This run uses the IHP SG13G2 PDK with a modified .lib file. The gates' delay, capacitance and power values were changed, so the results differ from those of the original IHP SG13G2. The other PDK files (.lef, .gds, wire RC) are unchanged.

[src/rtl/mm_cmd_arbiter.sv]
// Round-robin command sequencer between locality requesters and management_module.
// Grants one requester, strobes keyStart, waits a fixed window, returns the response code.
module mm_cmd_arbiter #(
  parameter int unsigned NUM_REQ      = 5,
  parameter int unsigned START_CYCLES = 2,
  parameter int unsigned RSP_WAIT     = 4
) (
  input  logic                   clock_i,
  input  logic                   reset_i,
  input  logic [NUM_REQ-1:0]     req_i,
  input  logic [32*NUM_REQ-1:0]  cc_i,
  input  logic [33*NUM_REQ-1:0]  param_i,
  output logic [NUM_REQ-1:0]     grant_o,
  output logic [NUM_REQ-1:0]     done_o,
  output logic [31:0]            rc_o,
  output logic                   busy_o,
  output logic [15:0]            cmd_count_o,
  output logic                   mm_keyStart_n_o,
  output logic [31:0]            mm_tpm_cc_o,
  output logic [32:0]            mm_cmd_param_o,
  output logic [7:0]             mm_locality_o,
  input  logic [31:0]            mm_tpm_rc_i
);

  localparam int unsigned IDX_W     = (NUM_REQ > 1) ? $clog2(NUM_REQ) : 1;
  localparam int unsigned MAX_PHASE = (START_CYCLES > RSP_WAIT) ? START_CYCLES : RSP_WAIT;
  localparam int unsigned CNT_W     = $clog2(MAX_PHASE + 1);

  typedef enum logic [1:0] {IDLE, ISSUE, WAIT, DONE} state_t;

  state_t             state;
  logic [IDX_W-1:0]   rrPtr;
  logic [IDX_W-1:0]   grantIdx;
  logic [CNT_W-1:0]   phaseCnt;

  logic               pickValid;
  logic [IDX_W-1:0]   pickIdx;
  int unsigned        cand;
  logic [31:0]        ccArr    [NUM_REQ];
  logic [32:0]        paramArr [NUM_REQ];

  for (genvar k = 0; k < NUM_REQ; k++) begin : gSlice
    assign ccArr[k]    = cc_i[32*k +: 32];
    assign paramArr[k] = param_i[33*k +: 33];
  end

  // First requesting index at or after the pointer, wrapping around.
  always_comb begin
    pickValid = 1'b0;
    pickIdx   = '0;
    cand      = 0;
    for (int unsigned i = 0; i < NUM_REQ; i++) begin
      cand = (32'(rrPtr) + i) % NUM_REQ;
      if (!pickValid && req_i[IDX_W'(cand)]) begin
        pickValid = 1'b1;
        pickIdx   = IDX_W'(cand);
      end
    end
  end

  always_ff @(posedge clock_i) begin
    if (reset_i) begin
      state           <= IDLE;
      rrPtr           <= '0;
      grantIdx        <= '0;
      phaseCnt        <= '0;
      grant_o         <= '0;
      done_o          <= '0;
      rc_o            <= '0;
      busy_o          <= 1'b0;
      cmd_count_o     <= '0;
      mm_keyStart_n_o <= 1'b1;
      mm_tpm_cc_o     <= '0;
      mm_cmd_param_o  <= '0;
      mm_locality_o   <= '0;
    end else begin
      done_o <= '0;
      case (state)
        IDLE: begin
          if (pickValid) begin
            state           <= ISSUE;
            grant_o         <= NUM_REQ'(1) << pickIdx;
            grantIdx        <= pickIdx;
            mm_tpm_cc_o     <= ccArr[pickIdx];
            mm_cmd_param_o  <= paramArr[pickIdx];
            mm_locality_o   <= 8'(pickIdx);
            mm_keyStart_n_o <= 1'b0;
            busy_o          <= 1'b1;
            phaseCnt        <= '0;
          end
        end
        ISSUE: begin
          if (phaseCnt == CNT_W'(START_CYCLES - 1)) begin
            state           <= WAIT;
            mm_keyStart_n_o <= 1'b1;
            phaseCnt        <= '0;
          end else begin
            phaseCnt <= phaseCnt + CNT_W'(1);
          end
        end
        WAIT: begin
          if (phaseCnt == CNT_W'(RSP_WAIT - 1)) begin
            state  <= DONE;
            rc_o   <= mm_tpm_rc_i;
            done_o <= grant_o;
            if (cmd_count_o != 16'hFFFF) begin
              cmd_count_o <= cmd_count_o + 16'd1;
            end
          end else begin
            phaseCnt <= phaseCnt + CNT_W'(1);
          end
        end
        DONE: begin
          state   <= IDLE;
          grant_o <= '0;
          busy_o  <= 1'b0;
          rrPtr   <= (grantIdx == IDX_W'(NUM_REQ - 1)) ? '0 : grantIdx + IDX_W'(1);
        end
        default: state <= IDLE;
      endcase
    end
  end

endmodule
[config.mk]
export PLATFORM = ihp-sg13g2
export DESIGN_NAME = mm_cmd_arbiter
export DESIGN_NICKNAME = d
export VERILOG_FILES = /design/src/rtl/mm_cmd_arbiter.sv
export SDC_FILE = /design/constraint.sdc
export NUM_CORES = 1
export LEC_CHECK = 0
export BUFFER_PORTS_ARGS = -buffer_cell sg13g2_buf_2
export CORE_MARGIN = 25
export CORE_UTILIZATION = 30
export CTS_BUF_LIST = sg13g2_buf_4
export DETAILED_ROUTE_END_ITERATION = 7
export LIB_FILES = /design/modified/sg13g2_stdcell_typ_1p20V_25C.lib
export SETUP_SLACK_MARGIN = 0.4
export SLEW_MARGIN = 20
export SYNTH_ARGS = -nofsm -noshare
export SYNTH_HDL_FRONTEND = slang
export SYNTH_SLANG_ARGS = --single-unit
[constraint.sdc]
create_clock -name clock_i -period 2.4 [get_ports clock_i]
set_clock_uncertainty 0.2 [all_clocks]
set_input_delay 0.12 -clock clock_i [delete_from_list [all_inputs] [get_ports clock_i]]
set_output_delay 0.12 -clock clock_i [all_outputs]
set_load 0.005 [all_outputs]
[ihp-sg13g2_excerpts/config.mk]
# Excerpt of ihp-sg13g2/config.mk
# The design's config.mk overrides what is set with ?=.
export DONT_USE_CELLS += \
sg13g2_lgcp_1 \
sg13g2_sighold \
sg13g2_slgcp_1 \
sg13g2_dfrbp_2
export CORE_MARGIN ?= 17.5
export PLACE_DENSITY ?= 0.65
export MIN_ROUTING_LAYER    ?= Metal2
export MAX_ROUTING_LAYER    ?= Metal5
[ihp-sg13g2_excerpts/tech.lef]
# Excerpt of ihp-sg13g2/lef/sg13g2_tech.lef
LAYER Metal1
  TYPE ROUTING ;
  DIRECTION HORIZONTAL ;
  PITCH 0.42 ;
  WIDTH 0.16 ;
END Metal1
LAYER Metal2
  TYPE ROUTING ;
  DIRECTION VERTICAL ;
  PITCH 0.48 ;
  WIDTH 0.20 ;
END Metal2
LAYER Metal3
  TYPE ROUTING ;
  DIRECTION HORIZONTAL ;
  PITCH 0.42 ;
  WIDTH 0.20 ;
END Metal3
LAYER Metal4
  TYPE ROUTING ;
  DIRECTION VERTICAL ;
  PITCH 0.48 ;
  WIDTH 0.20 ;
END Metal4
LAYER Metal5
  TYPE ROUTING ;
  DIRECTION HORIZONTAL ;
  PITCH 0.42 ;
  WIDTH 0.20 ;
END Metal5
# Excerpt of ihp-sg13g2/lef/sg13g2_stdcell.lef
SITE CoreSite
  CLASS CORE ;
  SIZE 0.48 BY 3.78 ;
END CoreSite
[ihp-sg13g2_excerpts/setRC.tcl]
# Excerpt of ihp-sg13g2/setRC.tcl
# kohm/um and pF/um, for estimates until the routed wires are extracted.
set_layer_rc -layer Metal2 -resistance 2.53519E-03 -capacitance 1.69121E-04
set_layer_rc -layer Metal3 -resistance 1.54329E-03 -capacitance 1.82832E-04
set_layer_rc -layer Metal4 -resistance 6.31424E-04 -capacitance 1.66454E-04
set_layer_rc -layer Metal5 -resistance 6.84051E-04 -capacitance 8.57431E-05
set_wire_rc -signal -resistance 2.07259E-03 -capacitance 1.73072E-04
set_wire_rc -clock -resistance 2.48603E-03 -capacitance 1.44812E-04
[ihp-sg13g2_excerpts/modified/cells.lib]
/* Modified .lib (not the original IHP SG13G2 values) */
/* Excerpt of the modified library that the flow read. Cells: for some kinds of gate, the type with
   the most instances after synthesis of the first run. It also covers part of the worst setup path
   after layout of the first run. Some of that path's arcs have their delay table, with only the
   index points near the path's slews and loads. Of an arc's conditions, only those that set its
   delay on the path are kept. Further tables are examples, with their first few index points only.
   Everything else is left out. */
/* /design/modified/sg13g2_stdcell_typ_1p20V_25C.lib (modified) */
library (sg13g2_stdcell_typ_1p20V_25C) {
  delay_model : table_lookup;
  capacitive_load_unit (1,pf);
  leakage_power_unit : "1pW";
  time_unit : "1ns";
  voltage_unit : "1V";
  nom_voltage : 1.2;
  power_lut_template (POWER_7x7ds1) {
    variable_1 : input_transition_time;
    variable_2 : total_output_net_capacitance;
  }
  lu_table_template (TIMING_DELAY_7x7ds1) {
    variable_1 : input_net_transition;
    variable_2 : total_output_net_capacitance;
  }
  power_lut_template (passive_POWER_7x1ds1) {
    variable_1 : input_transition_time;
  }
  cell (sg13g2_a22oi_1) {
    area : 10.8486;
    cell_leakage_power : 80.5417;
    pin (Y) {
      direction : "output";
      function : "!((A1*A2)+(B1*B2))";
      max_capacitance : 0.3;
      timing () {
        related_pin : "B2";
        timing_sense : negative_unate;
        timing_type : combinational;
        when : "(A1 * !A2)";
        cell_rise (TIMING_DELAY_7x7ds1) {
          index_1 ("0.0186, 0.0966, 0.174");
          index_2 ("0.001, 0.0234");
          values ( \
            "0.0659837, 0.244744", \
            "0.10357, 0.292482", \
            "0.12744, 0.337998" \
          );
        }
      }
    }
    pin (A1) {
      direction : "input";
      capacitance : 0.00226564;
      rise_capacitance : 0.00224882;
      fall_capacitance : 0.00228245;
    }
    pin (A2) {
      direction : "input";
      capacitance : 0.00225985;
      rise_capacitance : 0.00229735;
      fall_capacitance : 0.00222236;
    }
    pin (B1) {
      direction : "input";
      capacitance : 0.00221765;
      rise_capacitance : 0.00231779;
      fall_capacitance : 0.00211751;
    }
    pin (B2) {
      direction : "input";
      capacitance : 0.00220123;
      rise_capacitance : 0.00224752;
      fall_capacitance : 0.00215496;
    }
  }
  cell (sg13g2_and2_1) {
    area : 9.072;
    cell_leakage_power : 111.464;
    pin (X) {
      direction : "output";
      function : "(A*B)";
      max_capacitance : 0.3;
    }
    pin (A) {
      direction : "input";
      capacitance : 0.00216118;
      rise_capacitance : 0.00216271;
      fall_capacitance : 0.00215963;
    }
    pin (B) {
      direction : "input";
      capacitance : 0.0021557;
      rise_capacitance : 0.00220107;
      fall_capacitance : 0.00211033;
    }
  }
  cell (sg13g2_and3_1) {
    area : 12.7008;
    pin (X) {
      direction : "output";
      function : "(A*B*C)";
      max_capacitance : 0.3;
      timing () {
        related_pin : "C";
        timing_sense : positive_unate;
        timing_type : combinational;
        cell_rise (TIMING_DELAY_7x7ds1) {
          index_1 ("0.174, 0.3294");
          index_2 ("0.001, 0.0234, 0.039");
          values ( \
            "0.18639, 0.280903, 0.3349", \
            "0.225066, 0.323223, 0.37722" \
          );
        }
      }
    }
    pin (A) {
      direction : "input";
      capacitance : 0.00215536;
      rise_capacitance : 0.00214931;
      fall_capacitance : 0.00216141;
    }
    pin (B) {
      direction : "input";
      capacitance : 0.00213725;
      rise_capacitance : 0.00217305;
      fall_capacitance : 0.00210145;
    }
    pin (C) {
      direction : "input";
      capacitance : 0.00214411;
      rise_capacitance : 0.00219012;
      fall_capacitance : 0.0020981;
    }
  }
  cell (sg13g2_buf_1) {
    area : 7.2576;
    cell_leakage_power : 75.0156;
    pin (X) {
      direction : "output";
      function : "A";
      max_capacitance : 0.3;
    }
    pin (A) {
      direction : "input";
      capacitance : 0.00230866;
      rise_capacitance : 0.00233858;
      fall_capacitance : 0.00227873;
    }
  }
  cell (sg13g2_buf_8) {
    area : 23.5872;
    pin (X) {
      direction : "output";
      function : "A";
      max_capacitance : 2.4;
      timing () {
        related_pin : "A";
        timing_sense : positive_unate;
        timing_type : combinational;
        cell_fall (TIMING_DELAY_7x7ds1) {
          index_1 ("0.0186, 0.0966");
          index_2 ("0.001, 0.1872, 0.312");
          values ( \
            "0.0636712, 0.12987, 0.165945", \
            "0.1012, 0.168621, 0.204756" \
          );
        }
      }
    }
    pin (A) {
      direction : "input";
      capacitance : 0.0087371;
      rise_capacitance : 0.00888303;
      fall_capacitance : 0.00859117;
    }
  }
  cell (sg13g2_dfrbpq_1) {
    area : 48.9888;
    cell_leakage_power : 275.679;
    pin (Q) {
      direction : "output";
      function : "IQ";
      max_capacitance : 0.3;
    }
    pin (CLK) {
      direction : "input";
      capacitance : 0.00288047;
      rise_capacitance : 0.00308812;
      fall_capacitance : 0.0026382;
      internal_power () {
        rise_power (passive_POWER_7x1ds1) {
          index_1 ("0.0186, 0.0966");
          values ( \
            "0.00695948, 0.00671611" \
          );
        }
      }
    }
    pin (D) {
      direction : "input";
      capacitance : 0.0014764;
      rise_capacitance : 0.00146591;
      fall_capacitance : 0.00148691;
    }
    pin (RESET_B) {
      direction : "input";
      capacitance : 0.00529013;
      rise_capacitance : 0.00530045;
      fall_capacitance : 0.00528152;
    }
    ff (IQ,IQN) {
      clear : "RESET_B'";
      clocked_on : "CLK";
      next_state : "D";
    }
  }
  cell (sg13g2_dfrbpq_2) {
    area : 50.8032;
    pin (Q) {
      direction : "output";
      function : "IQ";
      max_capacitance : 0.6;
      timing () {
        related_pin : "CLK";
        timing_sense : non_unate;
        timing_type : rising_edge;
        cell_rise (TIMING_DELAY_7x7ds1) {
          index_1 ("0.0186, 0.0966");
          index_2 ("0.001, 0.0468");
          values ( \
            "0.204324, 0.291879", \
            "0.250134, 0.337678" \
          );
        }
      }
    }
    pin (CLK) {
      direction : "input";
      capacitance : 0.00289022;
      rise_capacitance : 0.00309823;
      fall_capacitance : 0.00264754;
    }
    pin (D) {
      direction : "input";
      capacitance : 0.00148021;
      rise_capacitance : 0.00146986;
      fall_capacitance : 0.00149057;
    }
    pin (RESET_B) {
      direction : "input";
      capacitance : 0.00533595;
      rise_capacitance : 0.00534672;
      fall_capacitance : 0.00532697;
    }
    ff (IQ,IQN) {
      clear : "RESET_B'";
      clocked_on : "CLK";
      next_state : "D";
    }
  }
  cell (sg13g2_inv_1) {
    area : 5.4432;
    cell_leakage_power : 23.9412;
    pin (Y) {
      direction : "output";
      function : "!(A)";
      max_capacitance : 0.3;
      timing () {
        related_pin : "A";
        timing_sense : negative_unate;
        timing_type : combinational;
        cell_rise (TIMING_DELAY_7x7ds1) {
          index_1 ("0.0186, 0.0966");
          index_2 ("0.001, 0.0234, 0.039");
          values ( \
            "0.0355769, 0.146872, 0.221677", \
            "0.0689118, 0.220366, 0.298152" \
          );
        }
      }
    }
    pin (A) {
      direction : "input";
      capacitance : 0.00278143;
      rise_capacitance : 0.00283162;
      fall_capacitance : 0.00273124;
    }
  }
  cell (sg13g2_mux2_1) {
    area : 18.144;
    cell_leakage_power : 157.657;
    pin (X) {
      direction : "output";
      function : "(!S*A0)+(S*A1)";
      max_capacitance : 0.3;
      timing () {
        related_pin : "S";
        timing_sense : positive_unate;
        timing_type : combinational;
        when : "(!A0 * A1)";
        cell_fall (TIMING_DELAY_7x7ds1) {
          index_1 ("0.0186, 0.0966");
          index_2 ("0.001, 0.0234, 0.039");
          values ( \
            "0.199145, 0.32035, 0.386742", \
            "0.255245, 0.376869, 0.443944" \
          );
        }
      }
      timing () {
        related_pin : "S";
        timing_sense : negative_unate;
        timing_type : combinational;
        when : "(A0 * !A1)";
        cell_fall (TIMING_DELAY_7x7ds1) {
          index_1 ("0.0186, 0.0966");
          index_2 ("0.001, 0.0234");
          values ( \
            "0.255037, 0.376619", \
            "0.316465, 0.437914" \
          );
        }
      }
      internal_power () {
        related_pin : "S";
        rise_power (POWER_7x7ds1) {
          index_1 ("0.0186, 0.0966, 0.174");
          index_2 ("0.001, 0.0234");
          values ( \
            "0.00635374, 0.00662016", \
            "0.0062898, 0.00654271", \
            "0.00626796, 0.00647131" \
          );
        }
      }
    }
    pin (A0) {
      direction : "input";
      capacitance : 0.002002;
      rise_capacitance : 0.00203257;
      fall_capacitance : 0.00197142;
    }
    pin (A1) {
      direction : "input";
      capacitance : 0.00207692;
      rise_capacitance : 0.00210737;
      fall_capacitance : 0.00204647;
    }
    pin (S) {
      direction : "input";
      capacitance : 0.00363622;
      rise_capacitance : 0.00366954;
      fall_capacitance : 0.0036029;
    }
  }
  cell (sg13g2_nand2_1) {
    area : 7.2576;
    cell_leakage_power : 43.8726;
    pin (Y) {
      direction : "output";
      function : "!(A*B)";
      max_capacitance : 0.3;
      timing () {
        related_pin : "A";
        timing_sense : negative_unate;
        timing_type : combinational;
        cell_rise (TIMING_DELAY_7x7ds1) {
          index_1 ("0.0186, 0.0966, 0.174");
          index_2 ("0.001, 0.0234");
          values ( \
            "0.0286247, 0.109444", \
            "0.0550691, 0.163186", \
            "0.0682659, 0.205768" \
          );
        }
      }
    }
    pin (A) {
      direction : "input";
      capacitance : 0.00239532;
      rise_capacitance : 0.00242994;
      fall_capacitance : 0.0023607;
    }
    pin (B) {
      direction : "input";
      capacitance : 0.00247184;
      rise_capacitance : 0.0025697;
      fall_capacitance : 0.00237397;
    }
  }
  cell (sg13g2_nor2_1) {
    area : 7.2576;
    cell_leakage_power : 38.974;
    pin (Y) {
      direction : "output";
      function : "!(A+B)";
      max_capacitance : 0.3;
    }
    pin (A) {
      direction : "input";
      capacitance : 0.00237173;
      rise_capacitance : 0.0023495;
      fall_capacitance : 0.00239396;
    }
    pin (B) {
      direction : "input";
      capacitance : 0.00227687;
      rise_capacitance : 0.00233436;
      fall_capacitance : 0.00221937;
    }
  }
  cell (sg13g2_nor3_2) {
    area : 16.3296;
    pin (Y) {
      direction : "output";
      function : "!(A+B+C)";
      max_capacitance : 0.6;
      timing () {
        related_pin : "B";
        timing_sense : negative_unate;
        timing_type : combinational;
        cell_rise (TIMING_DELAY_7x7ds1) {
          index_1 ("0.0186, 0.0966");
          index_2 ("0.001, 0.0468, 0.078");
          values ( \
            "0.102222, 0.425644, 0.642499", \
            "0.141005, 0.471611, 0.689322" \
          );
        }
      }
    }
    pin (A) {
      direction : "input";
      capacitance : 0.00449256;
      rise_capacitance : 0.00444125;
      fall_capacitance : 0.00454387;
    }
    pin (B) {
      direction : "input";
      capacitance : 0.0044864;
      rise_capacitance : 0.00448512;
      fall_capacitance : 0.00448768;
    }
    pin (C) {
      direction : "input";
      capacitance : 0.00434604;
      rise_capacitance : 0.00447966;
      fall_capacitance : 0.00421242;
    }
  }
  cell (sg13g2_o21ai_1) {
    area : 9.072;
    cell_leakage_power : 72.1848;
    pin (Y) {
      direction : "output";
      function : "!((A1+A2)*B1)";
      max_capacitance : 0.3;
      timing () {
        related_pin : "A2";
        timing_sense : negative_unate;
        timing_type : combinational;
        cell_rise (TIMING_DELAY_7x7ds1) {
          index_1 ("0.0186, 0.0966");
          index_2 ("0.001, 0.0234, 0.039");
          values ( \
            "0.0725199, 0.268291, 0.401433", \
            "0.108993, 0.31247, 0.446048" \
          );
        }
      }
      internal_power () {
        related_pin : "B1";
        rise_power (POWER_7x7ds1) {
          index_1 ("0.0186, 0.0966");
          index_2 ("0.001, 0.0234, 0.039");
          values ( \
            "0.00110473, 0.00143974, 0.00143476", \
            "0.00100468, 0.00128577, 0.00131119" \
          );
        }
      }
    }
    pin (A1) {
      direction : "input";
      capacitance : 0.00225894;
      rise_capacitance : 0.002321;
      fall_capacitance : 0.00219688;
    }
    pin (A2) {
      direction : "input";
      capacitance : 0.0022382;
      rise_capacitance : 0.00236345;
      fall_capacitance : 0.00211295;
    }
    pin (B1) {
      direction : "input";
      capacitance : 0.00215045;
      rise_capacitance : 0.00221075;
      fall_capacitance : 0.00209016;
    }
  }
  cell (sg13g2_or3_1) {
    area : 12.7008;
    cell_leakage_power : 76.8115;
    pin (X) {
      direction : "output";
      function : "(A+B+C)";
      max_capacitance : 0.3;
      timing () {
        related_pin : "A";
        timing_sense : positive_unate;
        timing_type : combinational;
        cell_rise (TIMING_DELAY_7x7ds1) {
          index_1 ("0.0186, 0.0966");
          index_2 ("0.001, 0.0234");
          values ( \
            "0.071012, 0.145417", \
            "0.115986, 0.190825" \
          );
        }
      }
    }
    pin (A) {
      direction : "input";
      capacitance : 0.00241263;
      rise_capacitance : 0.00242247;
      fall_capacitance : 0.0024028;
    }
    pin (B) {
      direction : "input";
      capacitance : 0.0023507;
      rise_capacitance : 0.00238487;
      fall_capacitance : 0.00231652;
    }
    pin (C) {
      direction : "input";
      capacitance : 0.00223486;
      rise_capacitance : 0.00232443;
      fall_capacitance : 0.00214531;
    }
  }
  cell (sg13g2_tiehi) {
    area : 7.2576;
    cell_leakage_power : 25.5491;
    pin (L_HI) {
      direction : "output";
      function : "1";
    }
  }
  cell (sg13g2_xor2_1) {
    area : 14.5152;
    cell_leakage_power : 110.89;
    pin (X) {
      direction : "output";
      function : "(A^B)";
      max_capacitance : 0.3;
      timing () {
        related_pin : "A";
        timing_sense : non_unate;
        timing_type : combinational;
        cell_rise (TIMING_DELAY_7x7ds1) {
          index_1 ("0.0186, 0.0966, 0.174");
          index_2 ("0.001, 0.0234, 0.039");
          values ( \
            "0.0798676, 0.259307, 0.382205", \
            "0.118782, 0.304323, 0.427621", \
            "0.142596, 0.342217, 0.466547" \
          );
        }
      }
    }
    pin (A) {
      direction : "input";
      capacitance : 0.00540055;
      rise_capacitance : 0.00546483;
      fall_capacitance : 0.00533627;
    }
    pin (B) {
      direction : "input";
      capacitance : 0.00482747;
      rise_capacitance : 0.00490376;
      fall_capacitance : 0.00475118;
    }
  }
}
# results with the modified .lib
Use of the excerpt's cells after synthesis of the first run:

Instances and area
* o21ai_1: count 158, area of all instances 1433.4 um^2
* dfrbpq_1: count 136, area of all instances 6662.5 um^2
* mux2_1: count 133, area of all instances 2413.2 um^2
* nor2_1: count 103, area of all instances 747.5 um^2
* nand2_1: count 95, area of all instances 689.5 um^2
* a22oi_1: count 73, area of all instances 791.9 um^2
* buf_1: count 38, area of all instances 275.8 um^2
* buf_8: count 16, area of all instances 377.4 um^2
* and2_1: count 15, area of all instances 136.1 um^2
* inv_1: count 14, area of all instances 76.2 um^2
* xor2_1: count 9, area of all instances 130.6 um^2
* or3_1: count 5, area of all instances 63.5 um^2
* nor3_2: count 4, area of all instances 65.3 um^2
* and3_1: count 3, area of all instances 38.1 um^2
* tiehi: count 1, area of all instances 7.3 um^2
* other types (25): count 195, area of all instances 2280.7 um^2
* all cells: count 998, area of all instances 16188.9 um^2

Cell delays on the worst setup path of the routed design of the first run:

With extracted wires. A load is pins plus wire; the timer also models wire resistance, so a delay can differ from the table's value at that load.

* path kind: register to register
* clock arrival at the launching flip-flop: 0.3928 ns

Arcs
* dfrbpq_2: timing arc CLK to Q, edge in and out rise to rise, input wire delay 0.0000 ns, input transition 0.0464 ns, fanout 5, load capacitance 0.0224 pF, arc delay 0.2615 ns
* buf_8: timing arc A to X, edge in and out rise to rise, input wire delay 0.0002 ns, input transition 0.0700 ns, fanout 4, load capacitance 0.0150 pF, arc delay 0.0872 ns
* mux2_1: timing arc S to X, edge in and out rise to fall, input wire delay 0.0001 ns, input transition 0.0236 ns, fanout 1, load capacitance 0.0050 pF, arc delay 0.2806 ns
* o21ai_1: timing arc A2 to Y, edge in and out fall to rise, input wire delay 0.0000 ns, input transition 0.0735 ns, fanout 1, load capacitance 0.0138 pF, arc delay 0.2133 ns
* and3_1: timing arc C to X, edge in and out rise to rise, input wire delay 0.0003 ns, input transition 0.2091 ns, fanout 2, load capacitance 0.0130 pF, arc delay 0.2462 ns
* a21oi_2: timing arc B1 to Y, edge in and out rise to fall, input wire delay 0.0002 ns, input transition 0.0864 ns, fanout 2, load capacitance 0.0108 pF, arc delay 0.0720 ns
* buf_2: timing arc A to X, edge in and out fall to fall, input wire delay 0.0001 ns, input transition 0.0932 ns, fanout 2, load capacitance 0.0121 pF, arc delay 0.1120 ns
* nor3_2: timing arc B to Y, edge in and out fall to rise, input wire delay 0.0002 ns, input transition 0.0331 ns, fanout 4, load capacitance 0.0151 pF, arc delay 0.2096 ns
* and2_1: timing arc A to X, edge in and out rise to rise, input wire delay 0.0001 ns, input transition 0.2023 ns, fanout 1, load capacitance 0.0048 pF, arc delay 0.1674 ns
* a221oi_1: timing arc C1 to Y, edge in and out rise to fall, input wire delay 0.0000 ns, input transition 0.0472 ns, fanout 1, load capacitance 0.0038 pF, arc delay 0.0565 ns
* buf_2: timing arc A to X, edge in and out fall to fall, input wire delay 0.0000 ns, input transition 0.1338 ns, fanout 2, load capacitance 0.0140 pF, arc delay 0.1280 ns
* buf_8: timing arc A to X, edge in and out fall to fall, input wire delay 0.0002 ns, input transition 0.0373 ns, fanout 5, load capacitance 0.0589 pF, arc delay 0.0926 ns
* buf_8: timing arc A to X, edge in and out fall to fall, input wire delay 0.0016 ns, input transition 0.0373 ns, fanout 2, load capacitance 0.0243 pF, arc delay 0.0809 ns
* buf_8: timing arc A to X, edge in and out fall to fall, input wire delay 0.0003 ns, input transition 0.0251 ns, fanout 4, load capacitance 0.0336 pF, arc delay 0.0783 ns
* buf_8: timing arc A to X, edge in and out fall to fall, input wire delay 0.0002 ns, input transition 0.0277 ns, fanout 3, load capacitance 0.0206 pF, arc delay 0.0750 ns
* mux2_1: timing arc S to X, edge in and out fall to fall, input wire delay 0.0002 ns, input transition 0.0235 ns, fanout 1, load capacitance 0.0103 pF, arc delay 0.2528 ns
* a22oi_1: timing arc B2 to Y, edge in and out fall to rise, input wire delay 0.0002 ns, input transition 0.1001 ns, fanout 1, load capacitance 0.0140 pF, arc delay 0.2149 ns
* o21ai_1: timing arc B1 to Y, edge in and out rise to fall, input wire delay 0.0004 ns, input transition 0.2032 ns, fanout 1, load capacitance 0.0046 pF, arc delay 0.1089 ns

* arrival: 3.1350 ns
* required time: 2.4360 ns
* setup slack: -0.6990 ns

# results with the modified .lib
==> impl_metrics.csv, run 1 <==
group,metric,value,unit
status,status,"finished, violations left",
status,violations,"fanout limit, setup timing",
logic_synthesis,synth_common_cells,"158 x o21ai_1, 136 x dfrbpq_1, 133 x mux2_1",
sta,setup_tns,-46.18,ns
finish,final_area,30600,um2
floorplanning,placementRows,61,
logic_synthesis,synth_area,16200,um2
drt,vias_per_cell,5.98,
clocking,cts_buffer_depth,3,
sta,maxSlewViolCount,0,
place,port_buffers,491,
place,dpl.cell_count,1719,
power_and_ir_drop,power_density,196,nW/um2
critical_path,worst_ep_arrival_time,3.14,ns
logic_synthesis,synth-seq-cells,136,
critical_path,crit_required,2.44,ns
critical_path,startpoint_type,"flop",
global_route,grt_pass1_vias,12468,
place,place_ws,-0.825,ns
finish,nNetsFinal,2536,
floorplanning,taps,0,
logic_synthesis,syn_area_per_cell,16.2,um2
critical_path,critical_path_class,"flop to flop",
logic_synthesis,synth_top_area_cell,"dfrbpq_1",
drt,drc,0,
finish,drive_gt1_frac,0.347,
sta,fin_ws,-0.699,ns
drt,dr_total_vias,13022,
global_route,overflow,0,
drt,routedWlPerCell,36.3,um
floorplanning,start_util,0.303,
finish,final_cells,2178,
sta,post-route-period-util,1.29,
logic_synthesis,synth.distinct_cells,40,
place,postPlaceCellArea,22300,um2
critical_path,cp-end-kind,"flop",
global_route,grt_max_degree,17,
flow_run,drv_cap,0,
place,gp_congestion,0.630,
sta,worst_hold_slack,0.0314,ns
clocking,cts-htree-levels,5,
finish,syn_to_final_growth,88.9,%
drt,wl,79100,um
global_route,track_usage,0.122,
floorplanning,dieHeight,282,um
clocking,cts_root_buf,"buf_4",
global_route,antenna_found_initial,0,
sta,rsz0062_at_grt,"yes",
logic_synthesis,synth_top_cell_area_share,0.412,
logic_synthesis,yosysWarningCount,1,
logic_synthesis,synth_most_common_cell,"o21ai_1",
floorplanning,core-area,53500,um2
critical_path,worstPathMaxFanout,5,
floorplanning,pin_count,497,
clocking,insertion_delay,0.39,ns
sta,report.final.hold_viol_count,0,
drt,drtIter0Drc,1167,
sta,slew_headroom,0.775,
clocking,path_clk_slew,0.05,ns
floorplanning,die_w,282,um
clocking,cts_buffers,49,
finish,diodes,0,
logic_synthesis,seq_area_frac_synth,0.412,
sta,fin_crit,3.10,ns
sta,tightest_slew,0.564,ns
clocking,cts_tree,"built",
power_and_ir_drop,leakage,881,nW
global_route,grt_pass1_wl,107000,um
clocking,clkSinkCount,136,
logic_synthesis,synth_ff_type,"dfrbpq_1",
sta,drv_fanout,1,
logic_synthesis,synth.area.top_cells,"dfrbpq_1 41%, mux2_1 15%, o21ai_1 8.9%",
place,dpl.hpwl,51600,um
drt,ant_nets,0,
worst_hold_path,hp-class,"input pin to flop",
sta,setup_violations,79,
sta,max_freq,0.323,GHz
logic_synthesis,syn_inst,998,
power_and_ir_drop,p_total,5.99,mW
finish,final_util,0.572,
floorplanning,dieArea,79700,um2
drt,firstDrtPassIters,5,
power_and_ir_drop,peakVddDrop,7.66,mV
## layout by cell type, fill, tap and decap left out, types with 59 or more instances in the layout
| cell | synthesis | layout |
|---|---|---|
| buf_1 | 38 | 147 |
| dlygate4sd3_1 | 0 | 317 |
| a22oi_1 | 73 | 73 |
| tiehi | 1 | 136 |
| dfrbpq_1 | 136 | 124 |
| nand2_1 | 95 | 87 |
| mux2_1 | 133 | 131 |
| buf_2 | 26 | 527 |
| nor2_1 | 103 | 73 |
| o21ai_1 | 158 | 158 |
| buf_8 | 16 | 59 |
## repair_timing
item                                    CTS  global route
endpoints found under the hold margin   111             4
endpoints found under the setup margin   97           103
gates resized for setup                 165            62
pin swaps                                93            77
hold buffers                            313             4
gates cloned                              0             0
setup buffers                            60            25
## state kept, by name (all words and copies together) (netlist names), 3 cells and up
signal and count:
done_o 5, rc_o 32, grant_o 5, grantIdx 3, cmd_count_o 16, mm_cmd_param_o 33
rrPtr 3, phaseCnt 3, mm_tpm_cc_o 32
## metal layers
metal | wire, um | share of wire | global-route usage
Metal5 | 42 | 0.00053 | 0
Metal4 | 9750 | 0.12 | 0.0264
Metal3 | 27500 | 0.35 | 0.153
Metal2 | 41800 | 0.53 | 0.329
## cell type report
cell class              count  area [um2]
clock buffers              49         711
clock inverters             8        43.5
fillers                  2681       22900
inverters                  15        88.9
multi-input cells         747        8320
flip-flops and latches    136        6680
tie cells                 141        1020
repair buffers           1082       13700
## path summary, 6_finish.rpt
path | from | end | slack, ns | depth (start not counted)
worst max-delay path | rrPtr[1]$_SDFFE_PP0P_ | mm_cmd_param_o[21]$_SDFFE_PP0P_ | -0.70 | 17
worst min-delay path | param_i[157] | mm_cmd_param_o[25]$_SDFFE_PP0P_ | 0.03 | 4
worst max register to register | rrPtr[1]$_SDFFE_PP0P_ | mm_cmd_param_o[21]$_SDFFE_PP0P_ | -0.70 | 17
worst min register to register | rc_o[4]$_SDFFE_PP0P_ | rc_o[4]$_SDFFE_PP0P_ | 0.18 | 2
## logic make-up (layout without fill, tap and decap cells)
kind of cell / count (synthesis) / count (layout) / share of synthesized area
DFF: 136 / 136 / 0.412
AOI/OAI and AO/OA: 302 / 302 / 0.182
and+or+nand+nor: 297 / 297 / 0.154
xor gates and xnor gates: 14 / 14 / 0.0126
other: 2 / 141 / 0.000897
muxes: 134 / 134 / 0.150
buffers and inverters: 113 / 1154 / 0.0895
## where the power goes
part	switching, mW	total, mW	internal (mW)
logic	0.792	2.15	1.36
registers	0.0931	2.20	2.10
clock network	0.729	1.64	0.912
total	1.61	5.99	4.37
## critical path, stage by stage, from the launching register on
cell and delay (ns):
dfrbpq_2 0.26, buf_8 0.09, mux2_1 0.28, o21ai_1 0.21
and3_1 0.25, a21oi_2 0.07, buf_2 0.11, nor3_2 0.21
and2_1 0.17, a221oi_1 0.06, buf_2 0.13, buf_8 0.09
buf_8 0.08, buf_8 0.08, buf_8 0.07, mux2_1 0.25
a22oi_1 0.21, o21ai_1 0.11
Power figures use the tool's default switching activity.
==> run 2: changes to the inputs <==
- clock period: 2.4 -> 3.7 ns (I/O delays scaled with it)
# results with the modified .lib
==> impl_metrics.csv, run 2 (synthesized netlist as in run 1, its figures left out) <==
group,metric,value,unit
finish,syn_to_final_growth,54.7,%
critical_path,cp-end-kind,"flop",
floorplanning,dieArea,79700,um2
sta,slew_headroom,0.783,
sta,fin_crit,3.19,ns
floorplanning,dieHeight,282,um
sta,drv_fanout,1,
global_route,antenna_found_initial,0,
clocking,cts_root_buf,"buf_4",
clocking,path_clk_slew,0.04,ns
critical_path,worstPathMaxFanout,8,
power_and_ir_drop,power.switching,0.890,mW
sta,max_freq,0.313,GHz
drt,firstDrtPassIters,4,
floorplanning,placementRows,61,
sta,report.final.hold_viol_count,0,
sta,setup_tns,0,ns
clocking,clkSinkCount,136,
finish,num-fill-cells,3201,
floorplanning,core-area,53500,um2
drt,routedWlPerCell,33.9,um
power_and_ir_drop,switching_share,0.265,
finish,top_regs,"mm_cmd_param_o: 33 flops, mm_tpm_cc_o: 32 flops, rc_o: 32 flops",
sta,tightest_slew,0.545,ns
sta,setup_violations,0,
critical_path,startpoint_type,"flop",
finish,nNetsFinal,2259,
power_and_ir_drop,peakVddDrop,2.63,mV
drt,dr_total_vias,10961,
place,place_ws,0.242,ns
drt,drtIter0Drc,897,
place,gp_congestion,0.620,
global_route,grt_pass1_wl,89800,um
floorplanning,die_w,282,um
place,port_buffers,491,
finish,drive_gt1_frac,0.324,
clocking,cts-htree-levels,5,
clocking,cts_buffer_depth,3,
sta,rsz0062_at_grt,"yes",
power_and_ir_drop,internal_power,2.47,mW
power_and_ir_drop,pwr-share-seq,0.421,
status,status,"finished, violations left",
critical_path,worst_ep_arrival_time,3.22,ns
drt,vias_per_cell,5.77,
flow_run,drv_cap,0,
global_route,grt_max_degree,17,
finish,final_common_cell,"buf_2",
floorplanning,taps,0,
sta,post-route-period-util,0.863,
sta,maxSlewViolCount,0,
finish,largest_register_ffs,33,
global_route,grt_pass1_vias,10979,
floorplanning,pin_count,497,
drt,drc,0,
drt,ant_nets,0,
finish,mostFrequentLayoutCells,"532 x buf_2, 167 x dlygate4sd3_1, 158 x o21ai_1",
power_and_ir_drop,clockPowerShare,0.308,
finish,diodes,0,
finish,top_register,"mm_cmd_param_o",
critical_path,critical_path_class,"flop to flop",
status,violations,"fanout limit",
worst_hold_path,hp-class,"input pin to flop",
global_route,track_usage,0.101,
clocking,insertion_delay,0.40,ns
power_and_ir_drop,leakage,929,nW
critical_path,crit_required,3.72,ns
drt,wl,64500,um
place,dpl.hpwl,50900,um
power_and_ir_drop,power_density,134,nW/um2
clocking,cts_buffers,49,
floorplanning,start_util,0.303,
global_route,overflow,0,
power_and_ir_drop,p_comb_frac,0.271,
sta,fin_ws,0.508,ns
clocking,cts_tree,"built",
[run 2: cell count changes in the layout (fill, tap and decap cells not counted), sizes merged]
cell	change
dlygate4sd3	-150
buf	-127
[run 2: worst paths after layout]
kind	startpoint	to	slack, ns	depth (start not counted)
max	rrPtr[0]$_SDFFE_PP0P_	mm_cmd_param_o[1]$_SDFFE_PP0P_	0.51	16
max reg2reg	rrPtr[0]$_SDFFE_PP0P_	mm_cmd_param_o[1]$_SDFFE_PP0P_	0.51	16
min	cc_i[56]	mm_tpm_cc_o[24]$_SDFFE_PP0P_	0.02	4
min reg2reg	rc_o[15]$_SDFFE_PP0P_	rc_o[15]$_SDFFE_PP0P_	0.18	2
[run 2: repair_timing]
item	4_1_cts	5_1_grt
endpoints found under the hold margin	113	1
pin swaps	4	11
gates resized for setup	11	35
setup buffers	8	8
endpoints found under the setup margin	61	66
hold buffers	166	1
[run 2: through the flow]
step	power, mW	cells	hold slack [ns]	area [um2]	util
final	3.36	1901	0.0191	25100	0.469
after detailed placement	2.17	1661	0.159	21300	0.398
after CTS	3.37	1892	0.00103	24900	0.465
after global placement	2.16	1661	0.161	21300	0.398
after floorplan	1.81	1137	0.121	17200	-
after global routing	3.54	1901	0.00130	25100	0.469
[run 2: per-layer routing]
metal / track usage / vias up / wire, um
Metal4: 0.00816 / 0 / 3690
Metal1: - / 5292 / -
Metal2: 0.268 / 5213 / 35800
Metal3: 0.143 / 456 / 25000
Metal5: 0 / - / 0
[run 2: critical path: stages, from the launching register on]
cell      delay (ns)
dfrbpq_2        0.26
buf_2           0.12
buf_2           0.11
buf_2           0.11
nor2b_2         0.10
a22oi_1         0.14
a21o_1          0.23
a21oi_2         0.17
nor3_2          0.12
or3_1           0.18
a221oi_1        0.25
buf_4           0.23
buf_8           0.10
buf_2           0.13
mux2_1          0.34
nor2_1          0.14
o21ai_1         0.11
[run 2: final cells by class]
class / instances / area [um2] / share of cell area
Sequential cell: 136 / 6670 / 0.266
Timing Repair Buffer: 805 / 8430 / 0.337
Clock inverter: 8 / 43.5 / 0.00174
Tie cell: 141 / 1020 / 0.0408
Clock buffer: 49 / 711 / 0.0284
Multi-Input combinational cell: 747 / 8090 / 0.323
Inverter: 15 / 83.5 / 0.00333
[run 2: power by group through the flow]
stage	clock, mW	combinational, mW	sequential [mW]
detailed placement	0	0.741	1.43
global placement	0	0.735	1.43
global route	1.14	0.981	1.42
finish	1.04	0.911	1.41
CTS	1.06	0.888	1.41
floorplan	0	0.393	1.42
==> run 3: changes to the inputs <==
- CORE_MARGIN: 25 -> 35
- RECOVER_POWER: not set -> 25
# results with the modified .lib
==> impl_metrics.csv, run 3 (synthesized netlist as in run 1, its figures left out) <==
group,metric,value,unit
status,status,"finished, violations left",
status,violations,"fanout limit",
sta,report.final.hold_viol_count,0,
power_and_ir_drop,leakage,903,nW
critical_path,cp-end-kind,"flop",
power_and_ir_drop,power.switching,0.895,mW
critical_path,cp-startpoint,"rrPtr[2]$_SDFFE_PP0P_",
floorplanning,taps,0,
drt,wl,70800,um
sta,slew_headroom,0.812,
critical_path,worstPathMaxFanout,8,
finish,final_area,24900,um2
floorplanning,dieHeight,302,um
sta,rsz0062_at_grt,"yes",
place,place_ws,0.182,ns
finish,mostFrequentLayoutCells,"456 x buf_2, 170 x buf_1, 161 x dlygate4sd3_1",
finish,num-fill-cells,3156,
sta,drv_fanout,1,
floorplanning,die_w,302,um
critical_path,critical_path_class,"flop to flop",
sta,worst_hold_slack,0.0229,ns
sta,setup_tns,0,ns
critical_path,worst_ep_arrival_time,3.16,ns
critical_path,startpoint_type,"flop",
clocking,cts_tree,"built",
critical_path,crit_required,3.74,ns
global_route,antenna_found_initial,0,
finish,final_common_cell,"buf_2",
global_route,track_usage,0.0961,
floorplanning,core-area,52600,um2
sta,fin_ws,0.573,ns
finish,drive_gt1_frac,0.288,
sta,setup_violations,0,
clocking,cts_root_buf,"buf_4",
finish,diodes,0,
power_and_ir_drop,clockPowerShare,0.308,
power_and_ir_drop,peakVddDrop,1.93,mV
place,postPlaceCellArea,21200,um2
floorplanning,placementRows,60,
finish,final_util,0.473,
finish,syn_to_final_growth,53.5,%
drt,ant_nets,0,
clocking,clkSinkCount,136,
drt,drtIter0Drc,973,
place,port_buffers,491,
sta,maxSlewViolCount,0,
place,gp_congestion,0.628,
clocking,cts_buffer_depth,3,
sta,fin_crit,3.13,ns
clocking,path_clk_slew,0.04,ns
drt,dr_total_vias,11030,
finish,largest_register_ffs,33,
floorplanning,pin_count,497,
worst_hold_path,hp-start,"param_i[62]",
drt,vias_per_cell,5.82,
power_and_ir_drop,switching_share,0.267,
place,dpl.hpwl,56500,um
finish,top_regs,"mm_cmd_param_o: 33 flops, mm_tpm_cc_o: 32 flops, rc_o: 32 flops",
finish,top_register,"mm_cmd_param_o",
drt,drc,0,
clocking,cts_buffers,49,
drt,firstDrtPassIters,4,
sta,max_freq,0.320,GHz
power_and_ir_drop,p_comb_frac,0.270,
clocking,insertion_delay,0.39,ns
drt,routedWlPerCell,37.4,um
global_route,grt_pass1_wl,94800,um
power_and_ir_drop,pwr-share-seq,0.422,
floorplanning,start_util,0.308,
sta,post-route-period-util,0.845,
power_and_ir_drop,power_density,135,nW/um2
critical_path,r2r_start,"rrPtr[2]$_SDFFE_PP0P_",
sta,tightest_slew,0.473,ns
global_route,overflow,0,
worst_hold_path,hp-class,"input pin to flop",
flow_run,drv_cap,0,
finish,nNetsFinal,2252,
global_route,grt_max_degree,17,
clocking,cts-htree-levels,5,
floorplanning,dieArea,91400,um2
power_and_ir_drop,internal_power,2.45,mW
global_route,grt_pass1_vias,10846,
[run 3: final cells by class]
cell class	count	area (um2)	share of cell area
tie	141	1020	0.0412
clock inverter	8	43.5	0.00175
clock buffer	49	711	0.0286
inverter	15	88.9	0.00358
sequential	136	6670	0.268
multi-input combinational	747	8120	0.327
timing repair buffer	798	8200	0.330
[run 3: worst max-delay path, stage by stage (launching register included)]
cell and delay (ns):
dfrbpq_1 0.22, buf_2 0.12, buf_2 0.13, nor2b_2 0.19
a22oi_1 0.13, a21o_1 0.21, a21oi_2 0.16, nor3_1 0.12
or3_1 0.17, a221oi_1 0.28, buf_4 0.22, buf_2 0.14
buf_2 0.13, mux2_1 0.34, nor2_1 0.13, o21ai_1 0.11
[run 3: per-stage QoR]
step                      cells  power, mW
after CTS                  1874       3.37
after floorplan            1137       1.81
final                      1894       3.35
after global routing       1894       3.54
after detailed placement   1654       2.18
after global placement     1654       2.17
[run 3: power by group through the flow]
stage / Sequential (mW) / Clock, mW / Combinational [mW]
floorplan: 1.42 / 0 / 0.393
global placement: 1.42 / 0 / 0.742
detailed placement: 1.43 / 0 / 0.747
CTS: 1.41 / 1.07 / 0.884
global route: 1.42 / 1.14 / 0.978
finish: 1.41 / 1.03 / 0.906
[run 3: timing repair]
item                                   CTS  global route
setup buffers                            6            14
gates cloned                             0             0
gates resized for setup                  9            43
endpoints found under the hold margin  105             5
pin swaps                                6            13
hold buffers                           157             6
setup endpoints to repair               62            66
[run 3: routing by layer]
metal	vias to the layer above	track usage	wire, um
Metal1	5275	-	-
Metal2	5210	0.261	40300
Metal3	541	0.133	26600
Metal4	4	0.00364	3870
Metal5	-	0	25
[run 3: worst paths after layout]
path / slack [ns] / endpoint / cells past startpoint
max: 0.57 / mm_tpm_cc_o[14]$_SDFFE_PP0P_ / 15
min: 0.02 / mm_cmd_param_o[29]$_SDFFE_PP0P_ / 4
max reg2reg: 0.57 / mm_tpm_cc_o[14]$_SDFFE_PP0P_ / 15
min reg2reg: 0.18 / done_o[0]$_SDFF_PP0_ / 2
